==> config.mk <==
export PLATFORM = asap7
export DESIGN_NAME = bram_port_arbiter
export DESIGN_NICKNAME = d
export VERILOG_FILES = /design/src/rtl/bram_port_arbiter.sv
export SDC_FILE = /design/constraint.sdc
export NUM_CORES = 1
export LEC_CHECK = 0
export BUFFER_PORTS_ARGS = -buffer_cell BUFx2_ASAP7_75t_R
export CELL_PAD_IN_SITES_DETAIL_PLACEMENT = 1
export CELL_PAD_IN_SITES_GLOBAL_PLACEMENT = 2
export CORE_AREA = 1 1 5.5 5.7
export CORNER = WC
export CTS_CLUSTER_DIAMETER = 20
export CTS_CLUSTER_SIZE = 20
export DETAILED_ROUTE_END_ITERATION = 10
export DIE_AREA = 0 0 6.5 6.7
export GPL_TIMING_DRIVEN = 0
export PLACE_DENSITY = 0.77
export SLEW_MARGIN = 20
export SYNTH_ARGS = -nofsm -noshare
export SYNTH_HDL_FRONTEND = slang
export SYNTH_SLANG_ARGS = --single-unit
==> constraint.sdc <==
# times in ps, capacitances in fF
create_clock -name CLK -period 320 [get_ports CLK]
set_input_delay 16 -clock CLK [delete_from_list [all_inputs] [get_ports CLK]]
set_output_delay 16 -clock CLK [all_outputs]
set_load 1 [all_outputs]
==> src/rtl/bram_port_arbiter.sv <==
// bram_port_arbiter: arbitrates two requesters onto one BRAM port,
// tracks in-flight reads and back-pressures the BRAM on unconsumed data.
// Ports: CLK, RST (sync, active-high); per requester n=0,1:
//   REQn, WEn, ADDRn, DIn in; GNTn, RSP_VALIDn out; RSP_RDYn in.
//   RSP_DATA out (mirrors BRAM_DO).
//   BRAM_EN, BRAM_WE, BRAM_ADDR, BRAM_DI, BRAM_DEQ out; BRAM_DO in.
// Option: define BRAM_ARB_RR_EN for round-robin arbitration,
//   otherwise requester 0 has fixed priority.
module bram_port_arbiter #(
  parameter int PIPELINED  = 0,
  parameter int ADDR_WIDTH = 1,
  parameter int DATA_WIDTH = 1
) (
  input  logic                  CLK,
  input  logic                  RST,
  input  logic                  REQ0,
  input  logic                  WE0,
  input  logic [ADDR_WIDTH-1:0] ADDR0,
  input  logic [DATA_WIDTH-1:0] DI0,
  output logic                  GNT0,
  output logic                  RSP_VALID0,
  input  logic                  RSP_RDY0,
  input  logic                  REQ1,
  input  logic                  WE1,
  input  logic [ADDR_WIDTH-1:0] ADDR1,
  input  logic [DATA_WIDTH-1:0] DI1,
  output logic                  GNT1,
  output logic                  RSP_VALID1,
  input  logic                  RSP_RDY1,
  output logic [DATA_WIDTH-1:0] RSP_DATA,
  output logic                  BRAM_EN,
  output logic                  BRAM_WE,
  output logic [ADDR_WIDTH-1:0] BRAM_ADDR,
  output logic [DATA_WIDTH-1:0] BRAM_DI,
  input  logic [DATA_WIDTH-1:0] BRAM_DO,
  output logic                  BRAM_DEQ
);

  localparam int L = PIPELINED + 1;

  logic [L-1:0] vld_q, vld_d;
  logic [L-1:0] tag_q, tag_d;

  logic head_vld;
  logic head_tag;
  logic head_rdy;
  logic stall;
  logic blk;
  logic any_req;
  logic win;
  logic win_we;
  logic issue;
  logic rd;
  logic deq;
  logic ce;

  assign head_vld = vld_q[L-1];
  assign head_tag = tag_q[L-1];
  assign head_rdy = head_tag ? RSP_RDY1 : RSP_RDY0;
  assign stall    = head_vld & ~head_rdy;
  // Nothing is issued while in reset so outputs stay quiet.
  assign blk      = stall | RST;
  assign any_req  = REQ0 | REQ1;

`ifdef BRAM_ARB_RR_EN
  // ptr_q names the requester favoured when both request.
  logic ptr_q, ptr_d;

  assign win = (REQ0 & REQ1) ? ptr_q : REQ1;

  always_comb begin
    ptr_d = ptr_q;
    if (issue) ptr_d = ~win;
  end

  always_ff @(posedge CLK) begin
    if (RST) ptr_q <= 1'b0;
    else     ptr_q <= ptr_d;
  end
`else
  assign win = ~REQ0;
`endif

  assign win_we = win ? WE1 : WE0;
  assign issue  = ~blk & any_req;
  assign rd     = issue & ~win_we;
  assign deq    = ~blk & ~any_req & (|vld_q);
  assign ce     = issue | deq;

  assign GNT0      = issue & ~win;
  assign GNT1      = issue & win;
  assign BRAM_EN   = issue;
  assign BRAM_WE   = issue & win_we;
  assign BRAM_ADDR = win ? ADDR1 : ADDR0;
  assign BRAM_DI   = win ? DI1 : DI0;
  assign BRAM_DEQ  = deq;
  assign RSP_DATA  = BRAM_DO;

  assign RSP_VALID0 = ~RST & head_vld & ~head_tag;
  assign RSP_VALID1 = ~RST & head_vld & head_tag;

  // Tracking pipe advances in lockstep with the BRAM clock enable.
  always_comb begin
    vld_d = vld_q;
    tag_d = tag_q;
    if (ce) begin
      for (int i = L - 1; i > 0; i--) begin
        vld_d[i] = vld_q[i-1];
        tag_d[i] = tag_q[i-1];
      end
      vld_d[0] = rd;
      tag_d[0] = rd & win;
    end
  end

  always_ff @(posedge CLK) begin
    if (RST) begin
      vld_q <= '0;
      tag_q <= '0;
    end else begin
      vld_q <= vld_d;
      tag_q <= tag_d;
    end
  end

endmodule

# After elaboration in Yosys (flattened, before gate mapping)
# Index checks and enable logic that the tools add are counted.
[totals]
latchBits = 0
word_cells = 28
regBits = 2
mem_bits_rw = 0
n_memories = 0
mem_bits_ro = 0
output_inout_bits = 10
[op_classes]
shift = 0
n_addsub = 0
n_reduce_logical = 0
mul = 0
order_cmp = 0
div = 0
n_eq_ne = 0
mux = 4
n_bitwise = 22
[op_table]
columns = ["cell", "count"]
rows = [
  ["$and A1 B1 Y1", 12],
  ["$not A1 Y1", 7],
  ["$mux W1", 4],
  ["$or A1 B1 Y1", 3],
]

# Depth between registers and ports, before layout
# Gate-level depths: netlist of the first run.
[depth]
depth_word = 8
ltp_mapped = 4
depth_no_buf = 4

# Worst setup path before layout of the first run
# Ideal clock, no wire load.
[synth_timing]
path_type = "register -> register"
startpoint = "register vld_q, in the netlist head_vld"
endpoint = "register tag_q, in the netlist head_tag"
slack_ps = 23.3
required_time_ps = 290.0
setup_ps = 30.0
stages_incl_launch_ff = 5
arrival_time_ps = 266.7
synth_period_minus_slack_ps = 296.7
path_cell_list = "DFFHQNx1 -> INVx2 -> OA211x2 -> OR5x1 -> OAI21x1"
[synth_via]
elab_chain_cells = 6
[synth_rtl]
columns = ["item", "line", "text"]
rows = [
  ["start, declared", "41", "logic [L-1:0] vld_q, vld_d;"],
  ["start signal, assigned", "121", "vld_q <= vld_d;"],
  ["$and A1 B1 Y1", "60", "assign stall = head_vld & ~head_rdy;"],
  ["$or A1 B1 Y1", "62", "assign blk = stall | RST;"],
  ["$not A1 Y1", "85, 87", ""],
  ["$and A1 B1 Y1 (on tied branches)", "85, 87", ""],
  ["$and A1 B1 Y1 (on tied branches)", "86, 87", ""],
  ["$and A1 B1 Y1 or $or A1 B1 Y1 (tied branches)", "112, 88", ""],
  ["end signal, assigned", "122", "tag_q <= tag_d;"],
  ["end, declared", "42", "logic [L-1:0] tag_q, tag_d;"],
]
# Parallel ways exist; a longest one is shown, timed or not.
# A chain may end at the register's enable or synchronous reset.

# Final worst setup path of the first run
[layout_timing]
startpoint = "register tag_q, in the netlist head_tag"
endpoint = "output GNT1"
[layout_via]
elab_chain_cells = 7
[layout_rtl]
columns = ["item", "line", "text"]
rows = [
  ["$mux W1", "59", "assign head_rdy = head_tag ? RSP_RDY1 : RSP_RDY0;"],
  ["$not A1 Y1", "60", ""],
  ["$and A1 B1 Y1", "60", ""],
  ["$or A1 B1 Y1", "62", ""],
  ["$not A1 Y1", "85", "assign issue = ~blk & any_req;"],
  ["$and A1 B1 Y1", "85", ""],
  ["$and A1 B1 Y1", "91", "assign GNT1 = issue & win;"],
  ["end, declared", "27", "output logic GNT1,"],
]
# Every way passes these cells.

==> run summary, run 1 <==
=======================================================================================
Seq cells post-synth                                                                  2
Synth unique cells                                                                   17
Finished Core Util                                                                0.313
Synth warn                                                                            1
Area contributors post-synth                                               DFFHQNx1_ASAP7_75t_R 18%, AND2x2_ASAP7_75t_R 11%, AND3x1_ASAP7_75t_R 11%, OA21x2_ASAP7_75t_R 9.6%, INVx1_ASAP7_75t_R 6.8%
Routed length on M4                                                               18 um
NumNets Final                                                                        75
Number of placed I/O pins                                                            23
Delay of the slowest cell on the worst path                                       86 ps
Fraction of the mapped netlist area in simple logic gates                         0.393
R2R depth                                                                             5
Drt first pass iters                                                                  2
Rel. slew slack                                                                   0.822
Area inside the core boundary                                                20.3 sq um
Status                                                                     complete, no violations
Critical path buffer and inverter count                                               1
Last weighted congestion value of the routability-driven placer                   0.484
Share of layout cells above drive strength 1                                      0.667
Htree depth                                                                           1
Unrepaired setup endpoints after global routing                                     yes
Clock tree sinks                                                                      2
Hold path startpoint                                                                WE1
Clock-pin slew of the registers on the worst-case setup and hold paths            11 ps
Antenna violation net count after detailed routing                                    0
Sum Neg Setup Slack                                                                0 ps
Startpoint of the lowest-slack register-to-register path                       head_tag
Estimated wirelength of the detail-placed design                                  85 um
Vertical die dimension                                                          6.70 um
Fin. max-slew vios                                                                    0
Worst EP arrival                                                                 304 ps
Net count after synthesis                                                            45
Clock tree from TritonCTS                                                          done
Number of endpoints with negative hold slack in the final report                      0
Wire length of the first global-routing pass                                     168 um
DIE AREA                                                                     43.6 sq um
Pin count of the biggest net entering global routing                                  9
Mapped Area                                                                  3.19 sq um
Fraction of synthesis flops using an asynchronous set or reset pin                    0
Most numerous cell types in the synthesized netlist                        5 x INVx1_ASAP7_75t_R, 4 x AND2x2_ASAP7_75t_R, 4 x AND3x1_ASAP7_75t_R, 3 x OA21x2_ASAP7_75t_R
HP Class                                                                   input port to flip-flop
Buffers on Ports                                                                     21
Count of final setup violators                                                        0
Proportion of netlist area held by the largest area contributor                   0.183
Achievable clock frequency                                                     3130 MHz
Horizontal extent of the die                                                    6.50 um
CTS max path bufs                                                                     2
Most frequent cell after synthesis                                         INVx1_ASAP7_75t_R
Cell Count, Final, Fillers Out                                                       94
Number of cells in the design after placement                                        87
Cell type contributing the most total cell area after synthesis            DFFHQNx1_ASAP7_75t_R
Worst skew pair latency                                                           48 ps
Largest fanout of any net on the critical path                                        5
Kind of end point of the critical path                                     primary output
CTS hold repair buffers                                                               0
Leakage power summed over all cells                                             76.4 nW
Routed wirelength normalized by instance count                                  1.11 um
Post-synthesis adder-cell area fraction                                               0
Dominant combinational cell family by area after synthesis                 simple AND/OR/NAND/NOR gates
Number of clock buffers inserted by TritonCTS                                         3
Share of the cycle needed by the critical path after routing                      0.999
Crit path max-delay family                                                   flip-flops
XOR/XNOR Fraction of Synth Area                                                       0
Initial core utilization                                                          0.157
Drt drc                                                                               0
Power Total                                                                   0.0281 mW
Number of violations reported at the end of detailed-routing iteration 0              4
Area fraction in compound gates after synthesis                                   0.315
Final hold slack                                                                18.6 ps
Detail Route M3 WL                                                                42 um
Startpoint of the most critical setup path                                     head_tag
Cell with the largest stage delay on the worst path                        DFFHQNx1_ASAP7_75t_R
CP Depth                                                                              5
CTS root buf                                                               BUFx2_ASAP7_75t_R
Max rail drop VDD                                                               1.07 mV
Worst Setup Start Kind                                                        flip-flop
Sequential cell area fraction in the yosys report                                 0.183
Transition at the pin with the smallest max-transition slack                    56.8 ps
Setup Crit Path Kind                                                       flip-flop to primary output
Diodes inserted                                                                       0
Number of global-route vias before repair                                           438
Ratio of routed vias to standard cells                                             4.22
Wire length on M2                                                                 35 um
Area added between synthesis and finish                                           99.1%
Avg Synthesized Cell Area                                                  0.0998 sq um
Number of instances in the synthesized netlist                                       32
Residual overflow from global routing                                                 0
WL final                                                                         104 um
Worst hold path depth                                                                 3
Total number of placement rows                                                       17
PwrDens                                                                    4410 mW/mm^2
Number of maximum-capacitance constraint violations                                   0
Global Route Usage Sum                                                           0.0326
Minimum period implied by the final worst setup slack                            320 ps
DR vias                                                                             397
Post-Route Skew                                                                 1.62 ps
Most instantiated flip-flop cell in the synthesis netlist                  DFFHQNx1_ASAP7_75t_R
Data required time of the worst path                                             304 ps
CP Cell Sequence                                                           NAND2x1 -> OA211x2 -> NOR2x2 -> AND3x1 -> BUFx3
=======================================================================================
-- power breakdown --
group          switching [mW]  internal, mW
registers            0.000270       0.00632
logic                 0.00463       0.00629
clock network         0.00319       0.00728
-- worst register-to-register path, stage by stage (launching register included) --
cell                  delay [ps]
DFFHQNx1_ASAP7_75t_R          86
NAND2x1_ASAP7_75t_R           18
OA211x2_ASAP7_75t_R           61
BUFx2_ASAP7_75t_R             39
OR5x1_ASAP7_75t_R             75
OAI21x1_ASAP7_75t_R           15
-- cell families after synthesis --
family	after synthesis
DFF	2
and+or+nand+nor	14
buffers and inverters	7
AOI/OAI and AO/OA	9
-- sequential cells by signal, summed over array words and instances, names as in the netlist --
register  flops
head_tag      1
head_vld      1
-- through the flow --
| stage | setup slack (ps) | instance area, sq um |
|---|---|---|
| after detailed placement | 13.7 | 5.72 |
| after floorplan | 23.3 | 3.19 |
| final | 0.470 | 6.36 |
| after global routing | -13.0 | 6.36 |
| after CTS | -5.38 | 6.25 |
| after global placement | 14.2 | 5.72 |
-- cells in the final DEF, fill, tap and decap left out --
| master | netlist | final |
|---|---|---|
| AND3x1_ASAP7_75t_R | 4 | 4 |
| INVx1_ASAP7_75t_R | 5 | 5 |
| OA21x2_ASAP7_75t_R | 3 | 3 |
| OR5x1_ASAP7_75t_R | 1 | 1 |
| OA211x2_ASAP7_75t_R | 1 | 1 |
| INVx2_ASAP7_75t_R | 1 | 1 |
| AOI211x1_ASAP7_75t_R | 1 | 1 |
| BUFx3_ASAP7_75t_R | 0 | 5 |
| AO21x1_ASAP7_75t_R | 2 | 2 |
| DFFHQNx1_ASAP7_75t_R | 2 | 2 |
| OAI21x1_ASAP7_75t_R | 1 | 1 |
| OR3x1_ASAP7_75t_R | 1 | 1 |
| OR2x2_ASAP7_75t_R | 1 | 1 |
| NOR2x2_ASAP7_75t_R | 0 | 1 |
| AOI21x1_ASAP7_75t_R | 1 | 1 |
| NAND2x1_ASAP7_75t_R | 1 | 1 |
| BUFx2_ASAP7_75t_R | 1 | 24 |
| AND2x2_ASAP7_75t_R | 4 | 4 |
| NOR2x1_ASAP7_75t_R | 2 | 1 |
-- cell type report --
cell class | instances | area, sq um
plain buffers | 1 | 0.0729
repair buffers | 25 | 1.90
inverters | 6 | 0.277
multi-input cells | 23 | 2.32
clock buffers | 3 | 0.219
well taps | 34 | 0.991
fillers | 142 | 14.0
flip-flops and latches | 2 | 0.583
-- path summary, 6_finish.rpt --
check                           slack, ps       end
worst max-delay path                  0.5      GNT1
worst min-delay path                   19  head_tag
worst min register to register        131  head_tag
worst max register to register          5  head_tag
-- timing repair --
item / in CTS / in global routing
pin swaps: 3 / 4
gates resized for setup: 4 / 2
endpoints found under the setup margin: 5 / 6
setup buffers: 3 / 1
-- routing by layer --
layer	vias to the layer above	global-route usage	share of wire
M6	0	0	0
M2	192	0.0493	0.34
M5	0	0.0349	0.077
M1	164	-	-
M3	30	0.0555	0.40
M7	-	0	0
M4	11	0.0253	0.17
Power figures use the tool's default switching activity.
==> run 2, diff against run 1 <==
ABC_AREA = 1   (was default)
CAP_MARGIN = 20   (was default)
CORE_AREA = 1 1 5.6 5.8   (was 1 1 5.5 5.7)
DIE_AREA = 0 0 6.6 6.8   (was 0 0 6.5 6.7)
==> run 2 against run 1 <==
- the flow now finishes with violations (negative setup slack)
- total power grew 12%
- die area grew 3.1%
- design area grew 6.4%
- largest cell class unchanged
==> run summary, run 2 <==
=======================================================================================
Fin. max-slew vios                                                                    0   unchanged
Achievable clock frequency                                                     3090 MHz   -1.2%
Delay of the slowest cell on the worst path                                       95 ps   +9 ps
Net count after synthesis                                                            49   +8.9%
Violations in the final reports                                            negative setup slack
Design area                                                                  6.77 sq um   +6.4%
Initial core utilization                                                          0.181   +0.0236
Horizontal extent of the die                                                    6.60 um   +1.5%
Number of global-route vias before repair                                           424   -3.2%
Status                                                                     finished with violations
Antenna violation net count after detailed routing                                    0   unchanged
Minimum setup slack in the final design                                        -3.56 ps   -4.03 ps
CTS max path bufs                                                                     2   unchanged
Number of instances in the synthesized netlist                                       36   +13%
NumNets Final                                                                        78   +4.0%
Buffers on Ports                                                                     20   -4.8%
Startpoint of the lowest-slack register-to-register path                       head_tag
Setup Crit Path Kind                                                       flip-flop to primary output
Detail Route M3 WL                                                                38 um   -9.5%
DR vias                                                                             372   -6.3%
Routed length on M4                                                               20 um   +11%
R2R depth                                                                             7   +2
Pin count of the biggest net entering global routing                                  9   unchanged
Kind of end point of the critical path                                     primary output
Sequential group share of total power                                             0.239   +0.004
Last weighted congestion value of the routability-driven placer                   0.507   +4.8%
Transition at the pin with the smallest max-transition slack                    66.7 ps   +9.84 ps
Seq cells post-synth                                                                  2   unchanged
Clock tree from TritonCTS                                                          done
Global Route Usage Sum                                                           0.0329   +0.000344
Largest fanout of any net on the critical path                                        4   -1
Most used cells in the layout excluding fill and tap cells                 25 x BUFx2_ASAP7_75t_R, 7 x NOR2x1_ASAP7_75t_R, 7 x AND2x2_ASAP7_75t_R, 4 x AOI21x1_ASAP7_75t_R
Number of maximum-capacitance constraint violations                                   0   unchanged
Diodes inserted                                                                       0   unchanged
Number of endpoints with negative hold slack in the final report                      0   unchanged
Minimum period implied by the final worst setup slack                            324 ps   +4.03 ps
Wire length on M2                                                                 35 um   unchanged
Share of power burned in the clock network                                        0.336   -0.037
Total area of multi-input combinational cells                                2.77 sq um   +19%
Number of clock buffers inserted by TritonCTS                                         3   unchanged
Crit path max-delay family                                                   flip-flops
Sum Neg Setup Slack                                                            -6.95 ps   -6.95 ps
Cell type contributing the most total cell area after synthesis            AND2x2_ASAP7_75t_R
Startpoint of the most critical setup path                                     head_tag
Rel. slew slack                                                                   0.792   -0.0308
WL final                                                                         101 um   -2.9%
Avg Synthesized Cell Area                                                   0.105 sq um   +4.7%
Number of violations reported at the end of detailed-routing iteration 0              0   -4
CP Depth                                                                              6   +1
Area added between synthesis and finish                                           79.8%
Estimated wirelength of the detail-placed design                                85.2 um   +0.24%
Worst r2r dst                                                                  head_tag
Part of the power in combinational logic                                          0.425   +0.034
Reg-to-reg setup timing slack                                                     23 ps   +17 ps
Data required time of the worst path                                             304 ps   about the same
Max rail drop VDD                                                              0.985 mV   -7.7%
Drt first pass iters                                                                  1   -1
Most instantiated flip-flop cell in the synthesis netlist                  DFFHQNx1_ASAP7_75t_R
Critical path buffer and inverter count                                               2   +1
Clock-pin slew of the registers on the worst-case setup and hold paths            10 ps   about the same
Clock tree sinks                                                                      2   unchanged
Fraction of synthesis flops using an asynchronous set or reset pin                    0   unchanged
Leading cell type in the layout, fill and taps excluded                    BUFx2_ASAP7_75t_R
Number of placed I/O pins                                                            23   unchanged
CP Cell Sequence                                                           INVx2 -> NAND2x2 -> AOI21x1 -> NAND2x1 -> NOR2x1 -> BUFx3
Routed wirelength normalized by instance count                                  1.04 um   -5.9%
Residual overflow from global routing                                                 0   unchanged
Share of layout cells above drive strength 1                                      0.635   -0.0317
Mapped Area                                                                  3.76 sq um   +18%
Area contributors post-synth                                               AND2x2_ASAP7_75t_R 16%, NOR2x1_ASAP7_75t_R 16%, DFFHQNx1_ASAP7_75t_R 16%, AOI21x1_ASAP7_75t_R 12%, AO21x1_ASAP7_75t_R 7.0%
Layout fillers                                                                      143   +0.70%
PwrDens                                                                    4630 mW/mm^2   +5.0%
Count of final setup violators                                                        2   +2
Synth unique cells                                                                   14   -3
Wire length of the first global-routing pass                                     171 um   +1.8%
CTS root buf                                                               BUFx2_ASAP7_75t_R
Final hold slack                                                                18.3 ps   -0.383 ps
Sequential standard cell area                                               0.583 sq um   unchanged
HP Class                                                                   input port to flip-flop
Htree depth                                                                           1   unchanged
Area inside the core boundary                                                20.8 sq um   +2.4%
Total number of placement rows                                                       17   unchanged
Share of the cycle needed by the critical path after routing                       1.01   +0.0126
Worst Setup Start Kind                                                        flip-flop
Cell with the largest stage delay on the worst path                        DFFHQNx1_ASAP7_75t_R
Worst skew pair latency                                                           48 ps   about the same
Most numerous cell types in the synthesized netlist                        7 x AND2x2_ASAP7_75t_R, 7 x NOR2x1_ASAP7_75t_R, 4 x AOI21x1_ASAP7_75t_R
Vertical die dimension                                                          6.80 um   +1.5%
Sequential cell area fraction in the yosys report                                 0.155   -0.0276
Dpl cell area                                                                6.21 sq um   +8.7%
Drt drc                                                                               0   unchanged
Ratio of routed vias to standard cells                                             3.84   -9.2%
Unrepaired setup endpoints after global routing                                     yes
Fraction of power spent switching nets                                            0.325   +0.0370
Leakage power summed over all cells                                             78.7 nW   +2.9%
Post-Route Skew                                                                 1.86 ps   +0.237 ps
Worst Setup EP                                                                     GNT1
Synth warn                                                                            1   unchanged
Proportion of netlist area held by the largest area contributor                   0.163   -0.0199
Switching power                                                               0.0102 mW   +26%
Pint                                                                          0.0211 mW   +6.0%
DIE AREA                                                                     44.9 sq um   +3.1%
Worst EP arrival                                                                 308 ps   +4 ps
=======================================================================================
[run 2: how the worst min path moves through the flow]
stage               start        to  slack, ps  cells past startpoint
floorplan             RST  head_vld          7                      1
global route          RST  head_vld         19                      3
CTS                   RST  head_vld         17                      3
finish                WE1  head_tag         18                      4
detailed placement    RST  head_vld         47                      2
global placement      RST  head_vld         47                      2
[run 2: repair_timing]
action                     CTS  global route
gates resized for setup      3             0
pin swaps                    0             1
hold endpoints to repair     1             0
setup buffers                1             2
setup endpoints to repair    2             4
hold buffers                 1             0
[run 2: metal layers]
metal,track usage,share of wire,vias to the layer above
M1,-,-,165
M2,0.0544,0.35,172
M6,0,0,0
M5,0.0332,0.059,0
M7,0,0,-
M3,0.0509,0.38,27
M4,0.0286,0.20,8
[run 2: metrics by stage]
stage	power (mW)	util	worst slack [ps]	std cells
final	0.0314	0.325	-3.56	97
after global routing	0.0332	0.325	-22.1	97
after CTS	0.0313	0.318	-9.97	95
after detailed placement	0.0198	0.298	37.9	90
after global placement	0.0198	0.298	40.3	90
after floorplan	0.0152	-	53.9	36
[run 2: power by group through the flow]
stage	clock, mW	combinational (mW)	sequential, mW
floorplan	0	0.00769	0.00753
global placement	0	0.0122	0.00760
detailed placement	0	0.0122	0.00761
CTS	0.0108	0.0129	0.00751
global route	0.0115	0.0142	0.00754
finish	0.0105	0.0133	0.00750
[run 2: cell type report]
cell class	instances	area share
Multi-Input combinational cell	28	0.409
Timing Repair Buffer	24	0.265
Tap cell	34	0.147
Sequential cell	2	0.0862
Clock buffer	3	0.0323
Buffer	2	0.0323
Inverter	4	0.0280
[run 2: worst reg2reg max path: stages (launching register included)]
cell	delay, ps
DFFHQNx1_ASAP7_75t_R	95
INVx2_ASAP7_75t_R	27
NAND2x2_ASAP7_75t_R	26
AOI21x1_ASAP7_75t_R	24
NAND2x1_ASAP7_75t_R	37
BUFx2_ASAP7_75t_R	38
NOR2x1_ASAP7_75t_R	15
NOR2x1_ASAP7_75t_R	18
[run 2: kinds of logic after synthesis]
kind of cell,after synthesis,synth area share
AOI/OAI and AO/OA,8,0.240
and+or+nand+nor,20,0.496
DFF,2,0.155
buffers and inverters,6,0.109
==> run 3, diff against run 2 <==
CORE_AREA = 1 1 5.4 5.6   (was 1 1 5.6 5.8)
CTS_BUF_LIST = BUFx2_ASAP7_75t_R   (was default)
DIE_AREA = 0 0 6.4 6.6   (was 0 0 6.6 6.8)
HOLD_SLACK_MARGIN = 15.0   (was default)
PLACE_DENSITY = 0.83   (was 0.77)
SKIP_CTS_REPAIR_TIMING = 1   (was default)
==> run 3 against run 2 <==
- the run still ends with negative setup slack unresolved
- flip-flop and latch count did not move
- clock-buffer cell count did not move
- via count fell by 4.6%
- largest cell class unchanged
- largest power group unchanged
==> run summary, run 3 (synthesized netlist as in run 2, its figures left out) <==
=======================================================================================
Status                                                                     finished with violations
Violations in the final reports                                            negative setup slack
Part of the power in combinational logic                                          0.423   -0.002
Minimum period implied by the final worst setup slack                            322 ps   -1.32 ps
Residual overflow from global routing                                                 0   unchanged
Antenna violation net count after detailed routing                                    0   unchanged
Reg-to-reg setup timing slack                                                     24 ps   about the same
Routed wirelength normalized by instance count                                 0.968 um   -7.0%
Share of power burned in the clock network                                        0.333   -0.003
Hold path startpoint                                                                RST
Number of maximum-capacitance constraint violations                                   0   unchanged
Post-Route Skew                                                                 1.45 ps   -0.409 ps
WL final                                                                          91 um   -9.9%
Rel. slew slack                                                                   0.792   about the same
Number of placed I/O pins                                                            23   unchanged
Pint                                                                          0.0209 mW   -0.72%
Diodes inserted                                                                       0   unchanged
Cell Count, Final, Fillers Out                                                       94   -3.1%
Ratio of routed vias to standard cells                                             3.78   -1.5%
Share of the cycle needed by the critical path after routing                       1.01   -0.00413
Worst Setup Start Kind                                                        flip-flop
Leakage power summed over all cells                                             77.5 nW   -1.5%
Pre-CTS WS                                                                      40.2 ps   +2.32 ps
Total number of placement rows                                                       16   -1
Cell with the largest stage delay on the worst path                        DFFHQNx1_ASAP7_75t_R
Finished Core Util                                                                0.351   +0.0262
Layout fillers                                                                      134   -6.3%
R2R depth                                                                             7   unchanged
Share of layout cells above drive strength 1                                      0.629   -0.00589
Buffers on Ports                                                                     20   unchanged
CTS root buf                                                               BUFx2_ASAP7_75t_R
Most used cells in the layout excluding fill and tap cells                 24 x BUFx2_ASAP7_75t_R, 7 x NOR2x1_ASAP7_75t_R, 7 x AND2x2_ASAP7_75t_R, 4 x AOI21x1_ASAP7_75t_R
Max rail drop VDD                                                               1.28 mV   +30%
Pin count of the biggest net entering global routing                                  9   unchanged
Number of clock buffers inserted by TritonCTS                                         3   unchanged
Transition at the pin with the smallest max-transition slack                    66.5 ps   -0.220 ps
Min-Delay Endpoint                                                             head_vld
HP Class                                                                   input port to flip-flop
Kind of end point of the critical path                                     primary output
DR vias                                                                             355   -4.6%
Switching power                                                              0.00971 mW   -4.7%
Minimum setup slack in the final design                                        -2.24 ps   +1.32 ps
DIE AREA                                                                     42.2 sq um   -5.9%
Worst hold path depth                                                                 3   -1
Worst skew pair latency                                                           47 ps   about the same
Drt drc                                                                               0   unchanged
Last weighted congestion value of the routability-driven placer                   0.484   -4.6%
Global Route Usage Sum                                                           0.0303   -0.00264
Clock tree from TritonCTS                                                          done
Setup Crit Path Kind                                                       flip-flop to primary output
Number of cells in the design after placement                                        88   -2.2%
CTS max path bufs                                                                     2   unchanged
Largest fanout of any net on the critical path                                        4   unchanged
Area inside the core boundary                                                18.9 sq um   -9.2%
Estimated wirelength of the detail-placed design                                81.9 um   -3.9%
Initial core utilization                                                          0.199   +0.0184
Number of global-route vias before repair                                           387   -8.7%
Vertical die dimension                                                          6.60 um   -2.9%
NumNets Final                                                                        77   -1.3%
Data required time of the worst path                                             304 ps   about the same
Number of endpoints with negative hold slack in the final report                      0   unchanged
PwrDens                                                                    4630 mW/mm^2   about the same
Clock-pin slew of the registers on the worst-case setup and hold paths            11 ps   about the same
Worst EP arrival                                                                 306 ps   about the same
Htree depth                                                                           1   unchanged
Startpoint of the lowest-slack register-to-register path                       head_tag
Delay of the slowest cell on the worst path                                       94 ps   about the same
Wire length of the first global-routing pass                                     155 um   -9.4%
Worst r2r dst                                                                  head_tag
Clock tree sinks                                                                      2   unchanged
CP Cell Sequence                                                           INVx2 -> NAND2x2 -> AOI21x1 -> NAND2x1 -> NOR2x1 -> BUFx3
Achievable clock frequency                                                     3100 MHz   +0.41%
Sequential group share of total power                                             0.244   +0.005
Area added between synthesis and finish                                           76.3%
Final hold slack                                                                18.3 ps   +0.0657 ps
Number of violations reported at the end of detailed-routing iteration 0              5   +5
Leading cell type in the layout, fill and taps excluded                    BUFx2_ASAP7_75t_R
Fin. max-slew vios                                                                    0   unchanged
Unrepaired setup endpoints after global routing                                     yes
Drt first pass iters                                                                  2   +1
Fraction of power spent switching nets                                            0.316   -0.00901
Count of final setup violators                                                        2   unchanged
Horizontal extent of the die                                                    6.40 um   -3.0%
=======================================================================================
run 3: cell count changes in the layout (fill, tap and decap cells not counted):
| cell | previous run | this run |
|---|---|---|
| BUFx2_ASAP7_75t_R | 25 | 24 |
run 3: layout make-up:
type / instances / area, sq um / share of cell area
buffer: 2 / 0.219 / 0.0330
clock buffer: 3 / 0.219 / 0.0330
inverter: 4 / 0.190 / 0.0286
multi-input combinational: 28 / 2.77 / 0.418
sequential: 2 / 0.583 / 0.0879
tap: 32 / 0.933 / 0.141
timing repair buffer: 23 / 1.72 / 0.259
run 3: layer usage:
metal  GRT usage  routed length (um)  vias up  part of all wire
M1             -                   -      163                 -
M2        0.0566                  38      158              0.42
M3        0.0432                  30       28              0.33
M4        0.0255                  16        6              0.18
M5        0.0282                   5        0             0.055
M6             0                   0        0                 0
M7             0                   0        -                 0
run 3: worst max-delay path: cells and delay by family, from the launching register on:
| kind | cells | cell delay (ps) |
|---|---|---|
| DFF | 1 | 94 |
| and+or+nand+nor | 3 | 85 |
| buffers and inverters | 2 | 55 |
| AOI/OAI and AO/OA | 1 | 23 |
run 3: metrics by stage:
| step | cell area, sq um | power (mW) | TNS, ps |
|---|---|---|---|
| floorplan | 3.76 | 0.0152 | 0 |
| global placement | 6.15 | 0.0198 | 0 |
| detailed placement | 6.15 | 0.0198 | 0 |
| CTS | 6.37 | 0.0302 | -20.1 |
| global route | 6.63 | 0.0322 | -48.5 |
| finish | 6.63 | 0.0307 | -4.33 |
run 3: worst max path at each step:
stage	startpoint	end	slack, ps	depth (start not counted)
global placement	head_tag	head_tag	41	6
CTS	head_tag	GNT1	-10	6
global route	head_tag	BRAM_WE	-19	6
detailed placement	head_tag	head_tag	40	6
finish	head_tag	GNT1	-2	6
floorplan	head_tag	head_tag	54	6
run 3: power by group through the flow:
stage | Sequential (mW) | Clock, mW | Combinational, mW
final | 0.00749 | 0.0102 | 0.0130
after global routing | 0.00753 | 0.0108 | 0.0139
after CTS | 0.00750 | 0.0104 | 0.0123
after detailed placement | 0.00760 | 0 | 0.0122
after global placement | 0.00760 | 0 | 0.0122
after floorplan | 0.00753 | 0 | 0.00769
